Note: the PDK is modified. The flow below ran on IHP SG13G2 with a modified .lib file, in which the cells' delays, pin capacitances and power were randomly rescaled. The results are therefore not those of the original IHP SG13G2. The other PDK files (.lef, .gds, wire RC) are unchanged.

## config.mk

```make
export PLATFORM = ihp-sg13g2
export DESIGN_NAME = pdm_stereo_deserializer
export DESIGN_NICKNAME = d
export VERILOG_FILES = /design/src/rtl/pdm_stereo_deserializer.sv
export SDC_FILE = /design/constraint.sdc
export NUM_CORES = 1
export LEC_CHECK = 0
export ABC_AREA = 1
export BUFFER_PORTS_ARGS = -buffer_cell sg13g2_buf_2
export CORE_MARGIN = 35
export CORE_UTILIZATION = 35
export CTS_BUF_LIST = sg13g2_buf_2
export DETAILED_ROUTE_END_ITERATION = 12
export LIB_FILES = /design/modified/sg13g2_stdcell_typ_1p20V_25C.lib
export SKIP_LAST_GASP = 1
export SLEW_MARGIN = 15
export SYNTH_ARGS = -nofsm -noshare
export SYNTH_HDL_FRONTEND = slang
export SYNTH_SLANG_ARGS = --single-unit
```

## constraint.sdc

```tcl
create_clock -name clock_i -period 1.04 [get_ports clock_i]
set_clock_uncertainty 0.2 [all_clocks]
set_input_delay 0.052 -clock clock_i [delete_from_list [all_inputs] [get_ports clock_i]]
set_output_delay 0.052 -clock clock_i [all_outputs]
set_load 0.1 [all_outputs]
```

## src/rtl/pdm_stereo_deserializer.sv

```systemverilog
// Stereo PDM deserializer: generates the microphone clock, takes the left bit before each
// falling edge and the right bit before each rising edge, and emits raw or density words.
module pdm_stereo_deserializer #(
  parameter int unsigned WORD_LENGTH        = 16,
  parameter int unsigned SYSTEM_FREQUENCY   = 100000000,
  parameter int unsigned SAMPLING_FREQUENCY = 1000000
) (
  input  logic                   clock_i,
  input  logic                   reset_ni,
  input  logic                   enable_i,
  input  logic                   mode_i,
  output logic                   pdm_clk_o,
  input  logic                   pdm_data_i,
  output logic [WORD_LENGTH-1:0] data_left_o,
  output logic [WORD_LENGTH-1:0] data_right_o,
  output logic                   valid_o,
  input  logic                   ready_i,
  output logic                   overrun_o
);

  localparam int unsigned HALF = SYSTEM_FREQUENCY / SAMPLING_FREQUENCY / 2;
  localparam int unsigned CW   = (HALF > 1) ? $clog2(HALF) : 1;
  localparam int unsigned IW   = $clog2(WORD_LENGTH);
  localparam int unsigned NW   = $clog2(WORD_LENGTH + 1);

  if (HALF < 1) begin : g_half_check
    $error("pdm_stereo_deserializer: HALF must be >= 1");
  end
  if (WORD_LENGTH < 2) begin : g_word_check
    $error("pdm_stereo_deserializer: WORD_LENGTH must be >= 2");
  end

  logic [CW-1:0]          cnt_q, cnt_d;
  logic                   pdm_clk_q, pdm_clk_d;
  logic                   started_q, started_d;
  logic [IW-1:0]          bit_idx_q, bit_idx_d;
  logic [WORD_LENGTH-1:0] shift_l_q, shift_l_d, shift_r_q, shift_r_d;
  logic [NW-1:0]          ones_l_q, ones_l_d, ones_r_q, ones_r_d;
  logic                   mode_q, mode_d;
  logic [WORD_LENGTH-1:0] data_l_q, data_l_d, data_r_q, data_r_d;
  logic                   valid_q, valid_d;
  logic                   overrun_q, overrun_d;

  logic tick, left_smp, right_smp, last;

  assign tick      = (cnt_q == CW'(HALF - 1));
  assign left_smp  = tick & pdm_clk_q;
  // The very first rising edge after enable has no preceding left bit, so it is skipped.
  assign right_smp = tick & ~pdm_clk_q & started_q;
  assign last      = right_smp & (bit_idx_q == IW'(WORD_LENGTH - 1));

  always_comb begin
    cnt_d     = cnt_q;
    pdm_clk_d = pdm_clk_q;
    started_d = started_q;
    bit_idx_d = bit_idx_q;
    shift_l_d = shift_l_q;
    shift_r_d = shift_r_q;
    ones_l_d  = ones_l_q;
    ones_r_d  = ones_r_q;
    mode_d    = mode_q;
    data_l_d  = data_l_q;
    data_r_d  = data_r_q;
    valid_d   = valid_q;
    overrun_d = overrun_q;

    if (!enable_i) begin
      cnt_d     = '0;
      pdm_clk_d = 1'b0;
      started_d = 1'b0;
      bit_idx_d = '0;
      shift_l_d = '0;
      shift_r_d = '0;
      ones_l_d  = '0;
      ones_r_d  = '0;
      valid_d   = 1'b0;
      overrun_d = 1'b0;
    end else begin
      if (tick) begin
        cnt_d     = '0;
        pdm_clk_d = ~pdm_clk_q;
        started_d = 1'b1;
      end else begin
        cnt_d = cnt_q + CW'(1);
      end

      if (left_smp) begin
        shift_l_d = {shift_l_q[WORD_LENGTH-2:0], pdm_data_i};
        ones_l_d  = ones_l_q + NW'(pdm_data_i);
        if (bit_idx_q == '0) mode_d = mode_i;
      end

      if (right_smp) begin
        shift_r_d = {shift_r_q[WORD_LENGTH-2:0], pdm_data_i};
        ones_r_d  = ones_r_q + NW'(pdm_data_i);
        bit_idx_d = last ? '0 : bit_idx_q + IW'(1);
      end

      if (last) begin
        ones_l_d = '0;
        ones_r_d = '0;
        if (!valid_q || ready_i) begin
          data_l_d = mode_q ? WORD_LENGTH'(ones_l_q) : shift_l_q;
          data_r_d = mode_q ? WORD_LENGTH'(ones_r_q + NW'(pdm_data_i))
                            : {shift_r_q[WORD_LENGTH-2:0], pdm_data_i};
          valid_d  = 1'b1;
        end else begin
          overrun_d = 1'b1;
        end
      end else if (valid_q && ready_i) begin
        valid_d = 1'b0;
      end
    end
  end

  always_ff @(posedge clock_i) begin
    if (!reset_ni) begin
      cnt_q     <= '0;
      pdm_clk_q <= 1'b0;
      started_q <= 1'b0;
      bit_idx_q <= '0;
      shift_l_q <= '0;
      shift_r_q <= '0;
      ones_l_q  <= '0;
      ones_r_q  <= '0;
      mode_q    <= 1'b0;
      data_l_q  <= '0;
      data_r_q  <= '0;
      valid_q   <= 1'b0;
      overrun_q <= 1'b0;
    end else begin
      cnt_q     <= cnt_d;
      pdm_clk_q <= pdm_clk_d;
      started_q <= started_d;
      bit_idx_q <= bit_idx_d;
      shift_l_q <= shift_l_d;
      shift_r_q <= shift_r_d;
      ones_l_q  <= ones_l_d;
      ones_r_q  <= ones_r_d;
      mode_q    <= mode_d;
      data_l_q  <= data_l_d;
      data_r_q  <= data_r_d;
      valid_q   <= valid_d;
      overrun_q <= overrun_d;
    end
  end

  assign pdm_clk_o    = pdm_clk_q;
  assign data_left_o  = data_l_q;
  assign data_right_o = data_r_q;
  assign valid_o      = valid_q;
  assign overrun_o    = overrun_q;

endmodule

```

## ihp-sg13g2_excerpts/config.mk

```make
# From ihp-sg13g2/config.mk (excerpt)
# The design's config.mk overrides what is set with ?=.
export DONT_USE_CELLS += \
sg13g2_lgcp_1 \
sg13g2_sighold \
sg13g2_slgcp_1 \
sg13g2_dfrbp_2
export IO_PLACER_V ?= Metal2
export IO_PLACER_H ?= Metal3
export CORE_MARGIN ?= 17.5
export PLACE_DENSITY ?= 0.65
export MIN_ROUTING_LAYER    ?= Metal2
export MAX_ROUTING_LAYER    ?= Metal5
```

## ihp-sg13g2_excerpts/tech.lef

```lef
# From ihp-sg13g2/lef/sg13g2_tech.lef (excerpt)
LAYER Metal1
  TYPE ROUTING ;
  DIRECTION HORIZONTAL ;
  PITCH 0.42 ;
  WIDTH 0.16 ;
END Metal1
LAYER Metal2
  TYPE ROUTING ;
  DIRECTION VERTICAL ;
  PITCH 0.48 ;
  WIDTH 0.20 ;
END Metal2
LAYER Metal3
  TYPE ROUTING ;
  DIRECTION HORIZONTAL ;
  PITCH 0.42 ;
  WIDTH 0.20 ;
END Metal3
LAYER Metal4
  TYPE ROUTING ;
  DIRECTION VERTICAL ;
  PITCH 0.48 ;
  WIDTH 0.20 ;
END Metal4
LAYER Metal5
  TYPE ROUTING ;
  DIRECTION HORIZONTAL ;
  PITCH 0.42 ;
  WIDTH 0.20 ;
END Metal5
# From ihp-sg13g2/lef/sg13g2_stdcell.lef (excerpt)
SITE CoreSite
  CLASS CORE ;
  SIZE 0.48 BY 3.78 ;
END CoreSite
```

## ihp-sg13g2_excerpts/setRC.tcl

```tcl
# From ihp-sg13g2/setRC.tcl (excerpt)
# Resistance in kohm and capacitance in pF, per um of wire. Final timing uses extracted values instead.
set_layer_rc -layer Metal2 -resistance 2.53519E-03 -capacitance 1.69121E-04
set_layer_rc -layer Metal3 -resistance 1.54329E-03 -capacitance 1.82832E-04
set_layer_rc -layer Metal4 -resistance 6.31424E-04 -capacitance 1.66454E-04
set_layer_rc -layer Metal5 -resistance 6.84051E-04 -capacitance 8.57431E-05
set_wire_rc -signal -resistance 2.07259E-03 -capacitance 1.73072E-04
set_wire_rc -clock -resistance 2.48603E-03 -capacitance 1.44812E-04
```

## ihp-sg13g2_excerpts/modified/cells.lib

```liberty
/* Modified .lib (not the original IHP SG13G2 values) */
/* Excerpt of the modified library that the flow read. Cells: for some kinds of gate, the type with
   the most instances after synthesis of run 1. It also covers part of the worst setup path after
   layout of run 1. Delay tables are given for some arcs of that path, cut to the rows and columns
   near its slews and loads. Of an arc's conditions, only those that set its delay on the path are
   kept. The other tables are samples, cut to their first index points. Everything else is left out.
   */
/* /design/modified/sg13g2_stdcell_typ_1p20V_25C.lib (modified) */
library (sg13g2_stdcell_typ_1p20V_25C) {
  delay_model : table_lookup;
  capacitive_load_unit (1,pf);
  leakage_power_unit : "1pW";
  time_unit : "1ns";
  voltage_unit : "1V";
  input_threshold_pct_fall : 50;
  input_threshold_pct_rise : 50;
  nom_voltage : 1.2;
  output_threshold_pct_fall : 50;
  output_threshold_pct_rise : 50;
  slew_lower_threshold_pct_fall : 20;
  slew_lower_threshold_pct_rise : 20;
  slew_upper_threshold_pct_fall : 80;
  slew_upper_threshold_pct_rise : 80;
  power_lut_template (POWER_7x7ds1) {
    variable_1 : input_transition_time;
    variable_2 : total_output_net_capacitance;
  }
  lu_table_template (TIMING_DELAY_7x7ds1) {
    variable_1 : input_net_transition;
    variable_2 : total_output_net_capacitance;
  }
  power_lut_template (passive_POWER_7x1ds1) {
    variable_1 : input_transition_time;
  }
  cell (sg13g2_a21oi_1) {
    area : 9.072;
    cell_leakage_power : 84.713;
    pin (Y) {
      direction : "output";
      function : "!((A1*A2)+B1)";
      internal_power () {
        related_pin : "B1";
        rise_power (POWER_7x7ds1) {
          index_1 ("0.0186, 0.0966, 0.174");
          index_2 ("0.001, 0.0234, 0.039");
          values ( \
            "0.00138901, 0.00166615, 0.00164058", \
            "0.00135219, 0.00151201, 0.00154175", \
            "0.00144758, 0.00146459, 0.00150145" \
          );
        }
      }
    }
    pin (A1) {
      direction : "input";
      capacitance : 0.00283308;
    }
    pin (A2) {
      direction : "input";
      capacitance : 0.00286652;
    }
    pin (B1) {
      direction : "input";
      capacitance : 0.00270559;
    }
  }
  cell (sg13g2_a221oi_1) {
    area : 14.5152;
    pin (Y) {
      direction : "output";
      function : "!((A1*A2)+(B1*B2)+C1)";
      timing () {
        related_pin : "C1";
        timing_sense : negative_unate;
        timing_type : combinational;
        when : "(!A1 * !A2 * B1 * !B2)";
        cell_rise (TIMING_DELAY_7x7ds1) {
          index_1 ("0.0966, 0.174");
          index_2 ("0.001, 0.0234");
          values ( \
            "0.0490784, 0.143099", \
            "0.0601106, 0.160736" \
          );
        }
      }
    }
    pin (A1) {
      direction : "input";
      capacitance : 0.00278856;
    }
    pin (A2) {
      direction : "input";
      capacitance : 0.00282232;
    }
    pin (B1) {
      direction : "input";
      capacitance : 0.00274906;
    }
    pin (B2) {
      direction : "input";
      capacitance : 0.00283935;
    }
    pin (C1) {
      direction : "input";
      capacitance : 0.00268455;
    }
  }
  cell (sg13g2_and3_1) {
    area : 12.7008;
    cell_leakage_power : 140.796;
    pin (X) {
      direction : "output";
      function : "(A*B*C)";
      timing () {
        related_pin : "A";
        timing_sense : positive_unate;
        timing_type : combinational;
        cell_rise (TIMING_DELAY_7x7ds1) {
          index_1 ("0.0186, 0.0966, 0.174");
          index_2 ("0.001, 0.0234");
          values ( \
            "0.0485462, 0.0893743", \
            "0.065718, 0.106822", \
            "0.0782185, 0.120151" \
          );
        }
      }
    }
    pin (A) {
      direction : "input";
      capacitance : 0.00311894;
    }
    pin (B) {
      direction : "input";
      capacitance : 0.00309272;
    }
    pin (C) {
      direction : "input";
      capacitance : 0.00310265;
    }
  }
  cell (sg13g2_buf_1) {
    area : 7.2576;
    cell_leakage_power : 131.277;
    pin (X) {
      direction : "output";
      function : "A";
    }
    pin (A) {
      direction : "input";
      capacitance : 0.00228602;
    }
  }
  cell (sg13g2_buf_2) {
    area : 9.072;
    pin (X) {
      direction : "output";
      function : "A";
      timing () {
        related_pin : "A";
        timing_sense : positive_unate;
        timing_type : combinational;
        cell_rise (TIMING_DELAY_7x7ds1) {
          index_1 ("0.0186, 0.0966");
          index_2 ("0.001, 0.0468");
          values ( \
            "0.0465367, 0.104748", \
            "0.077612, 0.13672" \
          );
        }
      }
    }
    pin (A) {
      direction : "input";
      capacitance : 0.00264545;
    }
  }
  cell (sg13g2_dfrbpq_1) {
    area : 48.9888;
    cell_leakage_power : 786.195;
    pin (Q) {
      direction : "output";
      function : "IQ";
      timing () {
        related_pin : "CLK";
        timing_sense : non_unate;
        timing_type : rising_edge;
        cell_rise (TIMING_DELAY_7x7ds1) {
          index_1 ("0.0186, 0.0966, 0.174");
          index_2 ("0.001, 0.0234, 0.039");
          values ( \
            "0.0922241, 0.130718, 0.156274", \
            "0.114391, 0.153224, 0.178849", \
            "0.129536, 0.168297, 0.193916" \
          );
        }
      }
    }
    pin (CLK) {
      direction : "input";
      capacitance : 0.00315744;
      internal_power () {
        rise_power (passive_POWER_7x1ds1) {
          index_1 ("0.0186, 0.0966");
          values ( \
            "0.0114887, 0.0110869" \
          );
        }
      }
    }
    pin (D) {
      direction : "input";
      capacitance : 0.00161837;
    }
    pin (RESET_B) {
      direction : "input";
      capacitance : 0.00579879;
    }
    ff (IQ,IQN) {
      clear : "RESET_B'";
      clocked_on : "CLK";
      next_state : "D";
    }
  }
  cell (sg13g2_dlygate4sd3_1) {
    area : 16.3296;
    pin (X) {
      direction : "output";
      function : "A";
      timing () {
        related_pin : "A";
        timing_sense : positive_unate;
        timing_type : combinational;
        cell_rise (TIMING_DELAY_7x7ds1) {
          index_1 ("0.0186, 0.0966");
          index_2 ("0.001, 0.0234, 0.039");
          values ( \
            "0.286392, 0.351053, 0.388272", \
            "0.320105, 0.384797, 0.42195" \
          );
        }
        cell_fall (TIMING_DELAY_7x7ds1) {
          index_1 ("0.0186, 0.0966");
          index_2 ("0.0234, 0.039");
          values ( \
            "0.362753, 0.395517", \
            "0.398544, 0.430878" \
          );
        }
      }
    }
    pin (A) {
      direction : "input";
      capacitance : 0.00151677;
    }
  }
  cell (sg13g2_inv_1) {
    area : 5.4432;
    cell_leakage_power : 65.5233;
    pin (Y) {
      direction : "output";
      function : "!(A)";
      timing () {
        related_pin : "A";
        timing_sense : negative_unate;
        timing_type : combinational;
        cell_fall (TIMING_DELAY_7x7ds1) {
          index_1 ("0.0186, 0.0966, 0.174");
          index_2 ("0.001, 0.0234");
          values ( \
            "0.00974306, 0.0353526", \
            "0.0194453, 0.0577465", \
            "0.0246993, 0.0744285" \
          );
        }
      }
    }
    pin (A) {
      direction : "input";
      capacitance : 0.00329757;
    }
  }
  cell (sg13g2_nand2_1) {
    area : 7.2576;
    cell_leakage_power : 97.4947;
    pin (Y) {
      direction : "output";
      function : "!(A*B)";
      timing () {
        related_pin : "A";
        timing_sense : negative_unate;
        timing_type : combinational;
        cell_rise (TIMING_DELAY_7x7ds1) {
          index_1 ("0.0186, 0.0966");
          index_2 ("0.001, 0.0234, 0.039");
          values ( \
            "0.01772, 0.067751, 0.101475", \
            "0.0340904, 0.10102, 0.135947" \
          );
        }
      }
    }
    pin (A) {
      direction : "input";
      capacitance : 0.0024819;
    }
    pin (B) {
      direction : "input";
      capacitance : 0.00256118;
    }
  }
  cell (sg13g2_nor2_1) {
    area : 7.2576;
    cell_leakage_power : 101.167;
    pin (Y) {
      direction : "output";
      function : "!(A+B)";
      timing () {
        related_pin : "A";
        timing_sense : negative_unate;
        timing_type : combinational;
        cell_rise (TIMING_DELAY_7x7ds1) {
          index_1 ("0.0186, 0.0966");
          index_2 ("0.001, 0.0234, 0.039");
          values ( \
            "0.020135, 0.0830002, 0.126094", \
            "0.0314931, 0.0979392, 0.141178" \
          );
        }
      }
    }
    pin (A) {
      direction : "input";
      capacitance : 0.00377044;
    }
    pin (B) {
      direction : "input";
      capacitance : 0.00361963;
    }
  }
  cell (sg13g2_o21ai_1) {
    area : 9.072;
    cell_leakage_power : 198.825;
    pin (Y) {
      direction : "output";
      function : "!((A1+A2)*B1)";
      timing () {
        related_pin : "A1";
        timing_sense : negative_unate;
        timing_type : combinational;
        cell_rise (TIMING_DELAY_7x7ds1) {
          index_1 ("0.0186, 0.0966, 0.174");
          index_2 ("0.001, 0.0234, 0.039");
          values ( \
            "0.0327523, 0.109577, 0.162182", \
            "0.0467207, 0.125456, 0.178199", \
            "0.0558032, 0.139045, 0.191982" \
          );
        }
      }
      internal_power () {
        related_pin : "B1";
        rise_power (POWER_7x7ds1) {
          index_1 ("0.0186, 0.0966");
          index_2 ("0.001, 0.0234");
          values ( \
            "0.00176066, 0.00229458", \
            "0.00160122, 0.0020492" \
          );
        }
      }
    }
    pin (A1) {
      direction : "input";
      capacitance : 0.00296696;
    }
    pin (A2) {
      direction : "input";
      capacitance : 0.00293973;
    }
    pin (B1) {
      direction : "input";
      capacitance : 0.00282447;
    }
  }
  cell (sg13g2_tiehi) {
    area : 7.2576;
    cell_leakage_power : 45.8722;
    pin (L_HI) {
      direction : "output";
      function : "1";
    }
  }
  cell (sg13g2_xnor2_1) {
    area : 14.5152;
    cell_leakage_power : 148.023;
    pin (Y) {
      direction : "output";
      function : "!(A^B)";
      timing () {
        related_pin : "A";
        timing_sense : non_unate;
        timing_type : combinational;
        cell_rise (TIMING_DELAY_7x7ds1) {
          index_1 ("0.0186, 0.0966");
          index_2 ("0.001, 0.0234, 0.039");
          values ( \
            "0.0489565, 0.167773, 0.248712", \
            "0.073744, 0.196725, 0.277991" \
          );
        }
      }
    }
    pin (A) {
      direction : "input";
      capacitance : 0.00511583;
    }
    pin (B) {
      direction : "input";
      capacitance : 0.00463036;
    }
  }
}
```

Results with the modified .lib:
# Yosys cells after proc, flatten, opt, wreduce, memory -nomap -nowiden

Cells that the tools add are included.

Register bits after elaboration: 88
Bits in latches: 0
Memory bits (writable): 0
Bits in read-only memories: 0
Input port bits: 6
Word-level logic and storage cells: 47
Memories: 0

Add/sub/neg operators: 5
$mul: 0
Div/mod/pow operators: 0
Magnitude comparators: 0
Equal/unequal tests: 3
Shift operators: 0
Muxes and demuxes: 6
Bitwise logic cells: 8
Reductions and logical operators: 12

Operators with widths:

| operator                                      | count |
|---|---|
| 2-to-1 mux 16 bit                             | 2 |
| adder 5 x 1 -> 5 bit                          | 2 |
| adder 5 x 1 -> 6 bit                          | 1 |
| adder 6 x 1 -> 6 bit, second input constant   | 1 |
| == test 6 bit, second input constant          | 1 |
| AND reduction 2 bit                           | 3 |
| AND reduction 3 bit                           | 2 |
| OR reduction 3 bit                            | 2 |
| adder 4 x 1 -> 4 bit, second input constant   | 1 |
| bitwise AND 1 bit                             | 4 |
| == test 4 bit, second input constant          | 1 |
| logical NOT 4 bit                             | 1 |
| 2-to-1 mux 4 bit                              | 1 |
| NOT 1 bit                                     | 4 |
| 2-to-1 mux 1 bit                              | 3 |
| != test 2 x 1 -> 1 bit, second input constant | 1 |
| nonzero test 2 bit                            | 1 |
| logical AND 1 bit                             | 1 |
| logical NOT 1 bit                             | 1 |
| logical OR 1 bit                              | 1 |

# Logic depth before layout (Yosys ltp)

Gate-level depths: netlist of run 1.

Depth in word-level cells: 6
Depth in mapped cells: 10

# Least setup slack after synthesis of run 1

Ideal clock, no wire load.

Path kind: register to register
Start point: reg pdm_clk_q (netlist: pdm_clk_o)
End point: reg data_r_q[0] (netlist: data_right_o[0])
Library setup time: 0.070 ns
Arrival: 0.699 ns
Data required time: 0.770 ns
Slack: 0.071 ns
Cell stages (with the launch flop): 10
Path buffers: 2
Period minus slack after synthesis: 0.969 ns
Cells stage by stage: dfrbpq_1 > inv_1 > nand2_1 > nor3_2 > nand2_1 > buf_2 > nor2_2 > buf_8 > nand2_1 > a21oi_1

Cells in the longest elaborated chain, start to end: 5

RTL lines:

| element                              | RTL line | source |
|---|---|---|
| start: declaration                   | 34       | `logic pdm_clk_q, pdm_clk_d;` |
| start signal: assignment             | 133      | `pdm_clk_q <= pdm_clk_d;` |
| NOT 1 bit                            | 49       | `assign right_smp = tick & ~pdm_clk_q & started_q;` |
| bitwise AND 1 bit (2 in series)      | 49       |  |
| bitwise AND 1 bit                    | 50       | `assign last = right_smp & (bit_idx_q == IW'(WORD_LENGTH - 1));` |
| AND reduction 3 bit (no source line) | --       |  |
| end signal: assignment               | 142      | `data_r_q <= data_r_d;` |
| end: declaration                     | 40       | `logic [WORD_LENGTH-1:0] data_l_q, data_l_d, data_r_q, data_r_d;` |

Every way passes these cells.
A chain may end at the register's enable or synchronous reset.

# Worst setup path in the final report of run 1

Start point: in enable_i
End point: reg bit_idx_q[1]

Cells in the longest elaborated chain, start to end: 1

RTL lines:

| element                              | RTL line | source |
|---|---|---|
| start: declaration                   | 10       | `input logic enable_i,` |
| AND reduction 2 bit (no source line) | --       |  |
| end signal: assignment               | 135      | `bit_idx_q <= bit_idx_d;` |
| end: declaration                     | 36       | `logic [IW-1:0] bit_idx_q, bit_idx_d;` |

Every way passes these cells.

# Cells and area after synthesis of run 1, for the excerpt's cell types

Instances and area:

| library cell                 | count | area of all instances (µm²) |
|---|---|---|
| dfrbpq_1                     | 88    | 4311.0 |
| o21ai_1                      | 84    | 762.0 |
| a21oi_1                      | 71    | 644.1 |
| inv_1                        | 55    | 299.4 |
| nor2_1                       | 44    | 319.3 |
| nand2_1                      | 38    | 275.8 |
| buf_1                        | 18    | 130.6 |
| buf_2                        | 7     | 63.5 |
| xnor2_1                      | 3     | 43.5 |
| a221oi_1                     | 1     | 14.5 |
| and3_1                       | 1     | 12.7 |
| tiehi                        | 1     | 7.3 |
| types not in the excerpt (8) | 50    | 480.8 |
| total                        | 461   | 7364.6 |

# Worst setup path after layout of run 1, arc by arc

With extracted wires. A load is pins plus wire; the timer also models wire resistance, so a delay can differ from the table's value at that load.

Path kind: input to register
Input arrival: 0.0520 ns

Arc by arc:

| library cell  | arc     | edge in and out | input wire delay (ns) | slew at the input (ns) | load (pF) | cell delay (ns) | output arrival (ns) |
|---|---|---|---|---|---|---|---|
| dlygate4sd3_1 | A -> X  | rise -> rise    | 0.0000                | 0.0001                 | 0.0082    | 0.2993          | 0.3513 |
| buf_2         | A -> X  | rise -> rise    | 0.0001                | 0.0441                 | 0.0129    | 0.0718          | 0.4232 |
| inv_1         | A -> Y  | rise -> fall    | 0.0002                | 0.0312                 | 0.0093    | 0.0215          | 0.4449 |
| nor2_1        | A -> Y  | fall -> rise    | 0.0001                | 0.0176                 | 0.0242    | 0.0848          | 0.5298 |
| inv_1         | A -> Y  | rise -> fall    | 0.0002                | 0.1009                 | 0.0066    | 0.0294          | 0.5594 |
| dlygate4sd3_1 | A -> X  | fall -> fall    | 0.0001                | 0.0198                 | 0.0325    | 0.3823          | 0.9418 |
| a221oi_1      | C1 -> Y | fall -> rise    | 0.0001                | 0.1028                 | 0.0030    | 0.0583          | 1.0002 |

Arrival: 1.0002 ns
Data required time: 1.0441 ns
Slack: 0.0438 ns

Results with the modified .lib:
==> implementation parameters, run 1 <==
Parameter                              Value

Worst setup path
  Critical path type ... in2reg
  Cell count of the worst reg-to-reg path ... 8
  Largest fanout of any net on the critical path ... 7
  Startpoint class of the critical path ... primary input
  Worst path required time ... roughly 1.0 ns
  Data arrival time at the worst-slack endpoint ... 1.00 ns
  Worst setup EP type ... flip-flop

Flow run
  Maxcap violations ... 0

GRT
  Number of global-route vias before repair ... slightly below 4000
  Initial antenna violation count ... 0
  GRT Resource Usage Total ... under 10%
  Overflow left after global routing ... 0
  Global-route wire length before repair ... 24400 um
  Largest net degree at the start of global routing ... 17

CTS
  TritonCTS clock tree ... done
  Clock insertion delay at the later pin of the skew report ... 0.28 ns
  Max clock buf depth ... 2
  Inserted Clock Buffers ... 17
  Level count of the clock H-tree ... 4
  Post-CTS Setup Inserts ... 0
  Clock-pin slew reported for the worst setup and hold paths after clock tree synthesis ... 0.06 ns
  Clk sink count ... 88
  Master cell of the clock root buffer ... sg13g2_buf_2

Yosys
  Mux cell area share after synthesis ... 0%
  Ys Warns ... 1
  Most used standard cell by instance count after synthesis ... sg13g2_dfrbpq_1
  Area share of the leading cell type in the synthesized netlist ... 58.5%
  Sequential share of the synthesized area ... 58.5%
  Library cell with the largest summed area after synthesis ... sg13g2_dfrbpq_1
  Post-synthesis compound-gate area fraction ... 19.3%
  Area share of xor/xnor cells in the synthesized design ... less than 1%
  Top area cells in the synthesized netlist ... sg13g2_dfrbpq_1 59%, sg13g2_o21ai_1 10%, sg13g2_a21oi_1 8.7%
  Avg Cell Area, Syn ... 16.0 um2
  Most numerous cell types in the synthesized netlist ... 88 x sg13g2_dfrbpq_1, 84 x sg13g2_o21ai_1, 71 x sg13g2_a21oi_1
  Post-synthesis instance area ... 7360 um2
  Basic-gate share of the synthesized area counting and, or, nand and nor cells ... ~14%
  Combinational family with the most area after synthesis ... compound AO/OA/AOI/OAI gates
  Leading register cell type out of synthesis ... sg13g2_dfrbpq_1
  Count of cell types in the netlist ... 20
  Seq cells post-synth ... between 80 and 90
  Gate count of the mapped netlist ... 461

Final layout
  Share of cells above drive strength 1 ... 9.89%
  Growth of design area from synthesis to finish ... 41.1%
  Count of nets after finishing ... 738
  Utilization after layout ... approximately 51%
  Summed area of non-filler cells in the final layout ... just over 10000 um2
  Number of antenna diodes ... 0

Floorplan
  Placement row count ... 37
  Placeable core region ... 20300 um2
  Vertical die dimension ... 215 um
  Die outline width ... between 200 and 250 um
  Ports ... 41
  Effective utilization at floorplan ... 36.3%
  Well-tap cell count ... 0
  Die area ... 46300 um2

Placement
  Buffers added on ports ... 40
  Post-detail-place hpwl ... 10800 um
  Gpl congestion ... between 0.4 and 0.5
  Placement-stage cell area ... about 8500 um2

Status
  Run status ... complete, but fails checks
  Failing checks ... fanout limit

Timing
  Finish-stage setup viols ... 0
  Count of final hold-check violations ... 0
  Transition at the pin with the smallest max-transition slack ... 0.186 ns
  Number of slew-limit violations in the final report ... 0
  Achievable Freq ... 1000 MHz
  Post-Route Setup TNS ... 0 ns
  Pins over their fanout limit ... 1
  Unrepaired setup endpoints after global routing ... true
  Tcrit/Tclk final ... 95.8%
  Slew HR ... 92.6%
  Fin crit period ... 0.996 ns

Routing
  Iteration-0 DRC count of the detailed router ... around 160
  Final Routed Wirelength ... between 15000 and 20000 um
  Post-route DRC violation count ... 0
  Detailed-router iteration count before antenna repair ... 4
  Detail-routed net length per standard cell ... 20.5 um
  Vias post-DR ... 3789
  Via count normalized by instance count ... slightly above 5
  Number of nets still failing antenna checks after routing ... 0

Pwr
  Total internal power ... 5.10 mW
  Fraction of power consumed by the clock network ... around a fifth
  Worst IR drop on VDD ... 6610 uV
  Sw Pwr ... 0.911 mW
  Sequential cell fraction of total power ... 78.5%
  Net switching share of the total power ... 15.1%
  Cell area power density ... 579 nW/um2
  Share of total power in combinational logic ... under 10%
  Static Leak ... 602 nW
  Power consumption ... between 6 and 7 mW

Worst hold path
  Number of cells on the worst hold path ... 2
  Worst min-delay path category ... reg2reg
## power by group through the flow
stage | Clock, mW | Combinational (mW) | Sequential, mW
3_3_place_gp | 0 | 0.110 | 4.81
4_1_cts | 1.19 | 0.133 | 4.72
5_1_grt | 1.32 | 0.162 | 4.71
6_report | 1.15 | 0.141 | 4.72
3_5_place_dp | 0 | 0.112 | 4.81
2_1_floorplan | 0 | 0.0780 | 4.81
## registers in the layout (all words and copies together), names as in the netlist, 4 cells and up
| register | cells |
|---|---|
| data_left_o | 16 |
| data_right_o | 16 |
| shift_l_q | 16 |
| shift_r_q | 15 |
| cnt_q | 6 |
| ones_l_q | 5 |
| ones_r_q | 5 |
| bit_idx_q | 4 |
## cell families after synthesis
logic type             Yosys count
AO/OA/AOI/OAI                  156
XOR/XNOR                         3
buffers and inverters           81
flip-flops                      88
other                            1
AND/OR/NAND/NOR                132
## cell usage in the layout (no fill, tap or decap)
| master | instances |
|---|---|
| sg13g2_a21oi_1 | 71 |
| sg13g2_nor3_2 | 1 |
| sg13g2_nor2_2 | 1 |
| sg13g2_nor4_1 | 1 |
| sg13g2_a221oi_1 | 1 |
| sg13g2_buf_1 | 39 |
| sg13g2_tiehi | 88 |
| sg13g2_buf_2 | 67 |
| sg13g2_dfrbpq_1 | 88 |
| sg13g2_and3_1 | 1 |
| sg13g2_nand3_1 | 3 |
| sg13g2_buf_4 | 1 |
| sg13g2_nor2b_1 | 21 |
| sg13g2_buf_8 | 1 |
| sg13g2_nand2_2 | 1 |
| sg13g2_xnor2_1 | 3 |
| sg13g2_nor3_1 | 20 |
| sg13g2_o21ai_1 | 84 |
| sg13g2_nand2_1 | 37 |
| sg13g2_inv_1 | 63 |
| sg13g2_dlygate4sd3_1 | 100 |
| sg13g2_nor2_1 | 44 |
| sg13g2_nand4_1 | 1 |
| sg13g2_nor2b_2 | 1 |
## per-layer routing
metal	track usage (%)	routed length [um]
Metal5	0	0
Metal4	0	227
Metal3	6.68	6140
Metal2	11.9	8760
## what timing repair did
item | CTS | global route
resized for setup | 0 | 8
setup endpoints to repair | 0 | 26
hold buffers | 98 | 2
hold endpoints to repair | 88 | 2
## worst max-delay path, stage by stage
cell                  delay (ns)
sg13g2_dlygate4sd3_1        0.30
sg13g2_buf_2                0.07
sg13g2_inv_1                0.02
sg13g2_nor2_1               0.08
sg13g2_inv_1                0.03
sg13g2_dlygate4sd3_1        0.38
sg13g2_a221oi_1             0.06
## worst paths after layout
check / start / end / slack [ns]
setup / recovery: enable_i / bit_idx_q[1] / 0.04
hold / removal: ones_l_q[3] / ones_l_q[3] / 0.003
setup reg to reg: cnt_q[1] / cnt_q[5] / 0.05
hold reg to reg: ones_l_q[3] / ones_l_q[3] / 0.003
## final cells by class
class	count	area (um2)
fillers	1158	9880
clock buffers	17	154
flip-flops and latches	88	4310
inverters	55	299
clock inverters	8	43.5
tie cells	88	639
repair buffers	191	2410
multi-input cells	291	2540
## stage by stage
stage	cells	hold slack, ns	setup WS, ns
final	738	0.00267	0.0438
after global placement	613	-0.0632	0.0960
after global routing	738	0.0166	-0.00716
after detailed placement	613	-0.0635	0.0550
after floorplan	548	-0.0795	0.0714
after CTS	736	0.00133	0.0408
No activity file was read; power rests on OpenSTA's default activity.
==> run 2: changes to the inputs <==
--- a/config.mk
+++ b/config.mk
@@ -8,10 +8,11 @@
 export ABC_AREA = 1
 export BUFFER_PORTS_ARGS = -buffer_cell sg13g2_buf_2
 export CORE_MARGIN = 35
-export CORE_UTILIZATION = 35
+export CORE_UTILIZATION = 60
 export CTS_BUF_LIST = sg13g2_buf_2
 export DETAILED_ROUTE_END_ITERATION = 12
 export LIB_FILES = /design/modified/sg13g2_stdcell_typ_1p20V_25C.lib
+export PLACE_DENSITY = 0.84
 export SKIP_LAST_GASP = 1
 export SLEW_MARGIN = 15
 export SYNTH_ARGS = -nofsm -noshare
Results with the modified .lib:
==> run 2 against run 1 <==
Against the previous run:
- the flow finishes with violations (hold timing, fanout limit)
- design area decreased by 0.45%
- register-to-register slack is essentially flat
- fmax down 1.3%
- clock-buffer cell count stayed put
- wire length increased by 18%
- clock power about the same
- first-iteration DRC count rose to 2.6 times the previous value
- cell count down 0.95%
- critical path depth stayed put
- total power increased by 0.31%
- sequential share of layout area grew 0.19 points
- critical path type unchanged
==> implementation parameters, run 2 (synthesis gave the netlist of run 1 again) <==
Parameter                              Value

CTS
  Inserted Clock Buffers ... 17 (unchanged)
  TritonCTS clock tree ... done
  Clk sink count ... 88 (unchanged)
  Master cell of the clock root buffer ... sg13g2_buf_2
  Clock-pin slew reported for the worst setup and hold paths after clock tree synthesis ... 0.06 ns (about the same)
  Clock insertion delay at the later pin of the skew report ... 0.28 ns (about the same)
  Level count of the clock H-tree ... 4 (unchanged)
  Max clock buf depth ... 2 (unchanged)

GRT
  Number of global-route vias before repair ... 4155 (+7.1%)
  GRT Resource Usage Total ... 7.26% (+2.7 points)
  Overflow left after global routing ... 0 (unchanged)
  Initial antenna violation count ... 0 (unchanged)
  Largest net degree at the start of global routing ... 17 (unchanged)
  Global-route wire length before repair ... 27800 um (+14%)

Worst setup path
  Reg2Reg Capture Point ... shift_l_q[14]
  Origin of the critical flop-to-flop path ... cnt_q[4]
  Worst path max stage delay ... 0.39 ns (about the same)
  Cell count of the worst reg-to-reg path ... 8 (unchanged)
  Data arrival time at the worst-slack endpoint ... 1.01 ns (about the same)
  Critical Path Slowest Stage Cell ... sg13g2_dlygate4sd3_1
  Worst path bufs/invs ... 5 (unchanged)
  Kind of cell adding the most delay to the critical path ... buffers and inverters
  Crit path cell chain ... dlygate4sd3_1 -> buf_2 -> inv_1 -> nor2_1 -> inv_1 -> dlygate4sd3_1 -> a221oi_1
  Count of cell instances traversed by the critical path ... 7 (unchanged)
  Worst setup EP type ... flip-flop
  Worst reg-to-reg setup slack ... 0.05 ns (about the same)
  Worst path required time ... 1.04 ns (about the same)
  Startpoint class of the critical path ... primary input
  Largest fanout of any net on the critical path ... 7 (unchanged)
  Critical path type ... in2reg

Placement
  Post-detail-place hpwl ... 10200 um (-5.3%)
  Buffers added on ports ... 40 (unchanged)
  Gpl congestion ... 0.504 (+1.0%)
  Worst-case setup slack after placement ... 0.0568 ns (+0.00173 ns)

Pwr
  Cell area power density ... 583 nW/um2 (+0.77%)
  Power consumption ... 6.03 mW (+0.31%)
  Static Leak ... 205 nW (-66%)
  Worst IR drop on VDD ... 7490 uV (+13%)

Timing
  Achievable Freq ... 991 MHz (-1.3%)
  Smallest hold slack ... -0.00119 ns (-0.00386 ns)
  Transition at the pin with the smallest max-transition slack ... 0.205 ns (+0.0185 ns)
  Tcrit/Tclk final ... 97.1% (+1.3 points)
  Fin crit period ... 1.01 ns (+0.0133 ns)
  Number of slew-limit violations in the final report ... 0 (unchanged)
  Pins over their fanout limit ... 1 (unchanged)
  Slew HR ... 91.8% (-0.74 points)
  Post-Route Setup TNS ... 0 ns (unchanged)
  Finish-stage setup viols ... 0 (unchanged)
  Worst setup margin ... 0.0306 ns (-0.0133 ns)
  Unrepaired setup endpoints after global routing ... true
  Count of final hold-check violations ... 1 (+1)

Final layout
  Filler instances ... 324 (-72%)
  Count of nets after finishing ... 731 (-0.95%)
  Most common cell after layout, fill and taps aside ... sg13g2_dlygate4sd3_1
  Commonest cells after routing, fill and taps aside ... 95 x sg13g2_dlygate4sd3_1, 88 x sg13g2_dfrbpq_1, 88 x sg13g2_tiehi
  Growth of design area from synthesis to finish ... 40.5%
  Number of antenna diodes ... 0 (unchanged)
  Share of cells above drive strength 1 ... 10.8% (+0.92 points)

Worst hold path
  Hold Path Origin ... cnt_q[5]
  Hold path endpoint ... cnt_q[5]
  Worst min-delay path category ... reg2reg
  Number of cells on the worst hold path ... 3 (+1)

Floorplan
  Placement row count ... 28 (-24%)
  Ports ... 41 (unchanged)
  Placeable core region ... 11700 um2 (-42%)
  Vertical die dimension ... 181 um (-16%)
  Effective utilization at floorplan ... 63.0% (+27 points)
  Well-tap cell count ... 0 (unchanged)
  Die area ... 32700 um2 (-29%)
  Die outline width ... 181 um (-16%)

Routing
  Vias post-DR ... 4345 (+15%)
  Detail-routed net length per standard cell ... 24.4 um (+19%)
  Via count normalized by instance count ... 5.94 (+16%)
  Post-route DRC violation count ... 0 (unchanged)
  Final Routed Wirelength ... 17900 um (+18%)
  Detailed-router iteration count before antenna repair ... 4 (unchanged)
  Iteration-0 DRC count of the detailed router ... 424 (+160%)
  Number of nets still failing antenna checks after routing ... 0 (unchanged)

Status
  Run status ... complete, but fails checks
  Failing checks ... hold timing, fanout limit

Flow run
  Maxcap violations ... 0 (unchanged)
run 2: cell count changes in the layout (fill, tap and decap cells not counted):
cell	before	now
sg13g2_buf_1	39	33
sg13g2_nor2_1	44	43
sg13g2_nor3_2	1	2
sg13g2_nor2_2	1	2
sg13g2_buf_4	1	4
sg13g2_buf_8	1	2
sg13g2_nor3_1	20	19
sg13g2_dlygate4sd3_1	100	95
run 2: worst reg2reg max path, stage delays in order, from the launching register on:
cell             delay [ns]
sg13g2_dfrbpq_1        0.13
sg13g2_inv_1           0.02
sg13g2_nor2_1          0.04
sg13g2_nand3_1         0.16
sg13g2_nor2_2          0.07
sg13g2_buf_4           0.10
sg13g2_buf_1           0.11
sg13g2_o21ai_1         0.04
sg13g2_a21oi_1         0.06
run 2: timing repair:
action / CTS / global route
setup endpoints to repair: 0 / 9
endpoints found under the hold margin: 88 / 2
resized for setup: 0 / 7
hold buffers: 94 / 2
setup buffers: 0 / 2
run 2: through the flow:
stage               cells  cell area [um2]  utilization (%)
floorplan             548             8000                -
global placement      609             8550             73.2
detailed placement    609             8550             73.2
CTS                   728            10300             88.0
global route          731            10300             88.5
finish                731            10300             88.5
run 2: report_power, final:
part | total, mW | switching (mW) | internal, mW
clock network | 1.16 | 0.818 | 0.341
logic | 0.152 | 0.112 | 0.0400
registers | 4.72 | 0.00118 | 4.72
total | 6.03 | 0.931 | 5.10
run 2: per-layer routing:
metal   wire length [um]  track usage (%)  share of wire, %  vias up
Metal1                 -                -                 -     2040
Metal2              9490             20.1                53     2018
Metal3              6570             9.31                37      287
Metal4              1800            0.972                10        0
Metal5                 0                0                 0        -
run 2: worst max path at each step:
stage | start | endpoint | slack (ns)
floorplan | pdm_clk_o | data_right_o[0] | 0.07
global placement | cnt_q[4] | shift_r_q[13] | 0.1
detailed placement | cnt_q[4] | shift_r_q[11] | 0.06
CTS | cnt_q[5] | cnt_q[5] | 0.008
global route | cnt_q[4] | shift_l_q[13] | -0.04
finish | reset_ni | bit_idx_q[1] | 0.03
run 2: layout make-up:
cell class | count | area (um2) | area share, %
Sequential cell | 88 | 4310 | 41.7
Clock inverter | 8 | 43.5 | 0.421
Clock buffer | 17 | 154 | 1.49
Tie cell | 88 | 639 | 6.17
Multi-Input combinational cell | 291 | 2550 | 24.6
Inverter | 55 | 299 | 2.89
Timing Repair Buffer | 184 | 2350 | 22.7
==> run 3: changes to the inputs <==
--- a/config.mk
+++ b/config.mk
@@ -6,7 +6,7 @@
 export NUM_CORES = 1
 export LEC_CHECK = 0
 export ABC_AREA = 1
-export BUFFER_PORTS_ARGS = -buffer_cell sg13g2_buf_2
+export BUFFER_PORTS_ARGS = -buffer_cell sg13g2_buf_4
 export CORE_MARGIN = 35
 export CORE_UTILIZATION = 60
 export CTS_BUF_LIST = sg13g2_buf_2
Results with the modified .lib:
==> run 3 against run 2 <==
Against the previous run:
- the run ends with fanout limit unresolved
- non-clock buffer count down 5
- clock-buffer cell count did not move
- clock power barely moved
- critical endpoint is now shift_r_q[11]
==> implementation parameters, run 3 (synthesis gave the netlist of run 1 again) <==
Parameter                              Value

Routing
  Post-route DRC violation count ... 0 (unchanged)
  Vias post-DR ... 4238 (-2.5%)
  Final Routed Wirelength ... 18100 um (+1.5%)
  Via count normalized by instance count ... 5.84 (-1.8%)
  Iteration-0 DRC count of the detailed router ... 376 (-11%)
  Number of nets still failing antenna checks after routing ... 0 (unchanged)
  Detail-routed net length per standard cell ... 25.0 um (+2.2%)
  Detailed-router iteration count before antenna repair ... 5 (+1)

Worst setup path
  Worst path bufs/invs ... 4 (-1)
  Largest fanout of any net on the critical path ... 8 (+1)
  Worst path required time ... 1.05 ns (about the same)
  Startpoint class of the critical path ... flip-flop
  Critical Path Slowest Stage Cell ... sg13g2_dfrbpq_1
  Worst setup EP type ... flip-flop
  Kind of cell adding the most delay to the critical path ... buffers and inverters
  Data arrival time at the worst-slack endpoint ... 1.02 ns (about the same)
  Worst reg-to-reg setup slack ... 0.03 ns (-0.02 ns)
  Worst path max stage delay ... 0.12 ns (-0.27 ns)
  Critical path's most frequent cell ... sg13g2_buf_2
  Critical path type ... reg2reg
  Crit path cell chain ... inv_1 -> nor2_1 -> nand2_1 -> nor3_2 -> buf_2 -> buf_1 -> buf_2 -> o21ai_1 -> a21oi_1

Worst hold path
  Worst min-delay path category ... reg2reg

Final layout
  Post-Layout Cell Count ... 726 (-0.68%)
  Most common cell after layout, fill and taps aside ... sg13g2_dlygate4sd3_1
  Commonest cells after routing, fill and taps aside ... 92 x sg13g2_dlygate4sd3_1, 88 x sg13g2_dfrbpq_1, 88 x sg13g2_tiehi
  Share of cells above drive strength 1 ... 10.5% (-0.34 points)
  Count of nets after finishing ... 726 (-0.68%)
  Summed area of non-filler cells in the final layout ... 10500 um2 (+1.2%)
  Utilization after layout ... 89.6% (+1.1 points)
  Number of antenna diodes ... 0 (unchanged)
  Filler instances ... 319 (-1.5%)
  Growth of design area from synthesis to finish ... 42.2%

Floorplan
  Die area ... 32700 um2 (unchanged)
  Placement row count ... 28 (unchanged)
  Well-tap cell count ... 0 (unchanged)
  Placeable core region ... 11700 um2 (unchanged)
  Ports ... 41 (unchanged)
  Effective utilization at floorplan ... 63.0% (unchanged)
  Die outline width ... 181 um (unchanged)
  Vertical die dimension ... 181 um (unchanged)

Placement
  Gpl congestion ... 0.505 (+0.12%)
  Placement-stage cell area ... 8730 um2 (+2.1%)
  Worst-case setup slack after placement ... 0.0527 ns (-0.00404 ns)
  Post-detail-place hpwl ... 10500 um (+2.5%)
  Buffers added on ports ... 40 (unchanged)
  Placed insts ... 606 (-0.49%)

CTS
  Clk sink count ... 88 (unchanged)
  TritonCTS clock tree ... done
  Master cell of the clock root buffer ... sg13g2_buf_2
  Clock insertion delay at the later pin of the skew report ... 0.28 ns (about the same)
  Max clock buf depth ... 2 (unchanged)
  Level count of the clock H-tree ... 4 (unchanged)
  Inserted Clock Buffers ... 17 (unchanged)
  Clock-pin slew reported for the worst setup and hold paths after clock tree synthesis ... 0.07 ns (about the same)

Pwr
  Worst IR drop on VDD ... 7000 uV (-6.5%)
  Static Leak ... 204 nW (-0.32%)
  Cell area power density ... 576 nW/um2 (-1.3%)
  Power consumption ... 6.03 mW (about the same)

Timing
  Number of slew-limit violations in the final report ... 0 (unchanged)
  Achievable Freq ... 994 MHz (+0.31%)
  Pins over their fanout limit ... 1 (unchanged)
  Tcrit/Tclk final ... 96.8% (-0.30 points)
  Slew HR ... 90.8% (-1.1 points)
  Worst setup margin ... 0.0337 ns (+0.00315 ns)
  Unrepaired setup endpoints after global routing ... true
  Finish-stage setup viols ... 0 (unchanged)
  Count of final hold-check violations ... 0 (-1)
  Fin crit period ... 1.01 ns (-0.00315 ns)
  Transition at the pin with the smallest max-transition slack ... 0.231 ns (+0.0265 ns)

GRT
  Overflow left after global routing ... 0 (unchanged)
  Initial antenna violation count ... 0 (unchanged)
  Largest net degree at the start of global routing ... 17 (unchanged)
  GRT Resource Usage Total ... 7.11% (-0.15 points)
  Global-route wire length before repair ... 27200 um (-2.1%)
  Number of global-route vias before repair ... 4050 (-2.5%)

Flow run
  Maxcap violations ... 0 (unchanged)

Status
  Run status ... complete, but fails checks
  Failing checks ... fanout limit
[run 3: cell count changes in the layout (fill, tap and decap cells not counted)]
| cell | delta |
|---|---|
| sg13g2_buf_2 | -39 |
| sg13g2_buf_4 | +37 |
| sg13g2_dlygate4sd3_1 | -3 |
| sg13g2_nand2_1 | -1 |
| sg13g2_nand2_2 | +1 |
| sg13g2_nor2_1 | +1 |
| sg13g2_nor2_2 | -1 |
| sg13g2_nor3_1 | +1 |
| sg13g2_nor3_2 | -1 |
[run 3: final timing paths]
check	start	cells past startpoint	endpoint
worst min-delay path	shift_r_q[2]	2	shift_r_q[3]
worst min register to register	shift_r_q[2]	2	shift_r_q[3]
worst max-delay path	cnt_q[4]	9	shift_r_q[11]
worst max register to register	cnt_q[4]	9	shift_r_q[11]
[run 3: final cells by class]
cell class	count	area (um2)	share of cell area [%]
inverter	55	299	2.86
clock buffer	17	154	1.47
timing repair buffer	179	2480	23.7
clock inverter	8	43.5	0.416
tie	88	639	6.10
multi-input combinational	291	2540	24.3
sequential	88	4310	41.2
[run 3: worst register-to-register path: cells and delay by family (launching register included)]
family	cells	stage delay [ns]
AOI/OAI and AO/OA	2	0.09
buffers and inverters	4	0.37
DFF	1	0.12
and+or+nand+nor	3	0.16
[run 3: power breakdown]
group | switching, mW | internal (mW)
clock network | 0.812 | 0.341
logic | 0.110 | 0.0413
registers | 0.00100 | 4.72
total | 0.924 | 5.10
[run 3: timing repair]
action,in CTS,in global routing
setup buffers,0,3
gates resized for setup,0,6
endpoints found under the hold margin,88,1
endpoints found under the setup margin,0,10
hold buffers,90,2
[run 3: metrics by stage]
step	setup TNS [ns]	hold WS, ns
finish	0	0.00219
global route	-0.208	0.00491
CTS	0	0.00210
detailed placement	0	-0.0637
global placement	0	-0.0648
floorplan	0	-0.0795
[run 3: metal layers]
metal   routed length, um  GRT usage (%)
Metal4               1960          0.670
Metal5                 10              0
Metal3               6490           9.34
Metal2               9660           19.6
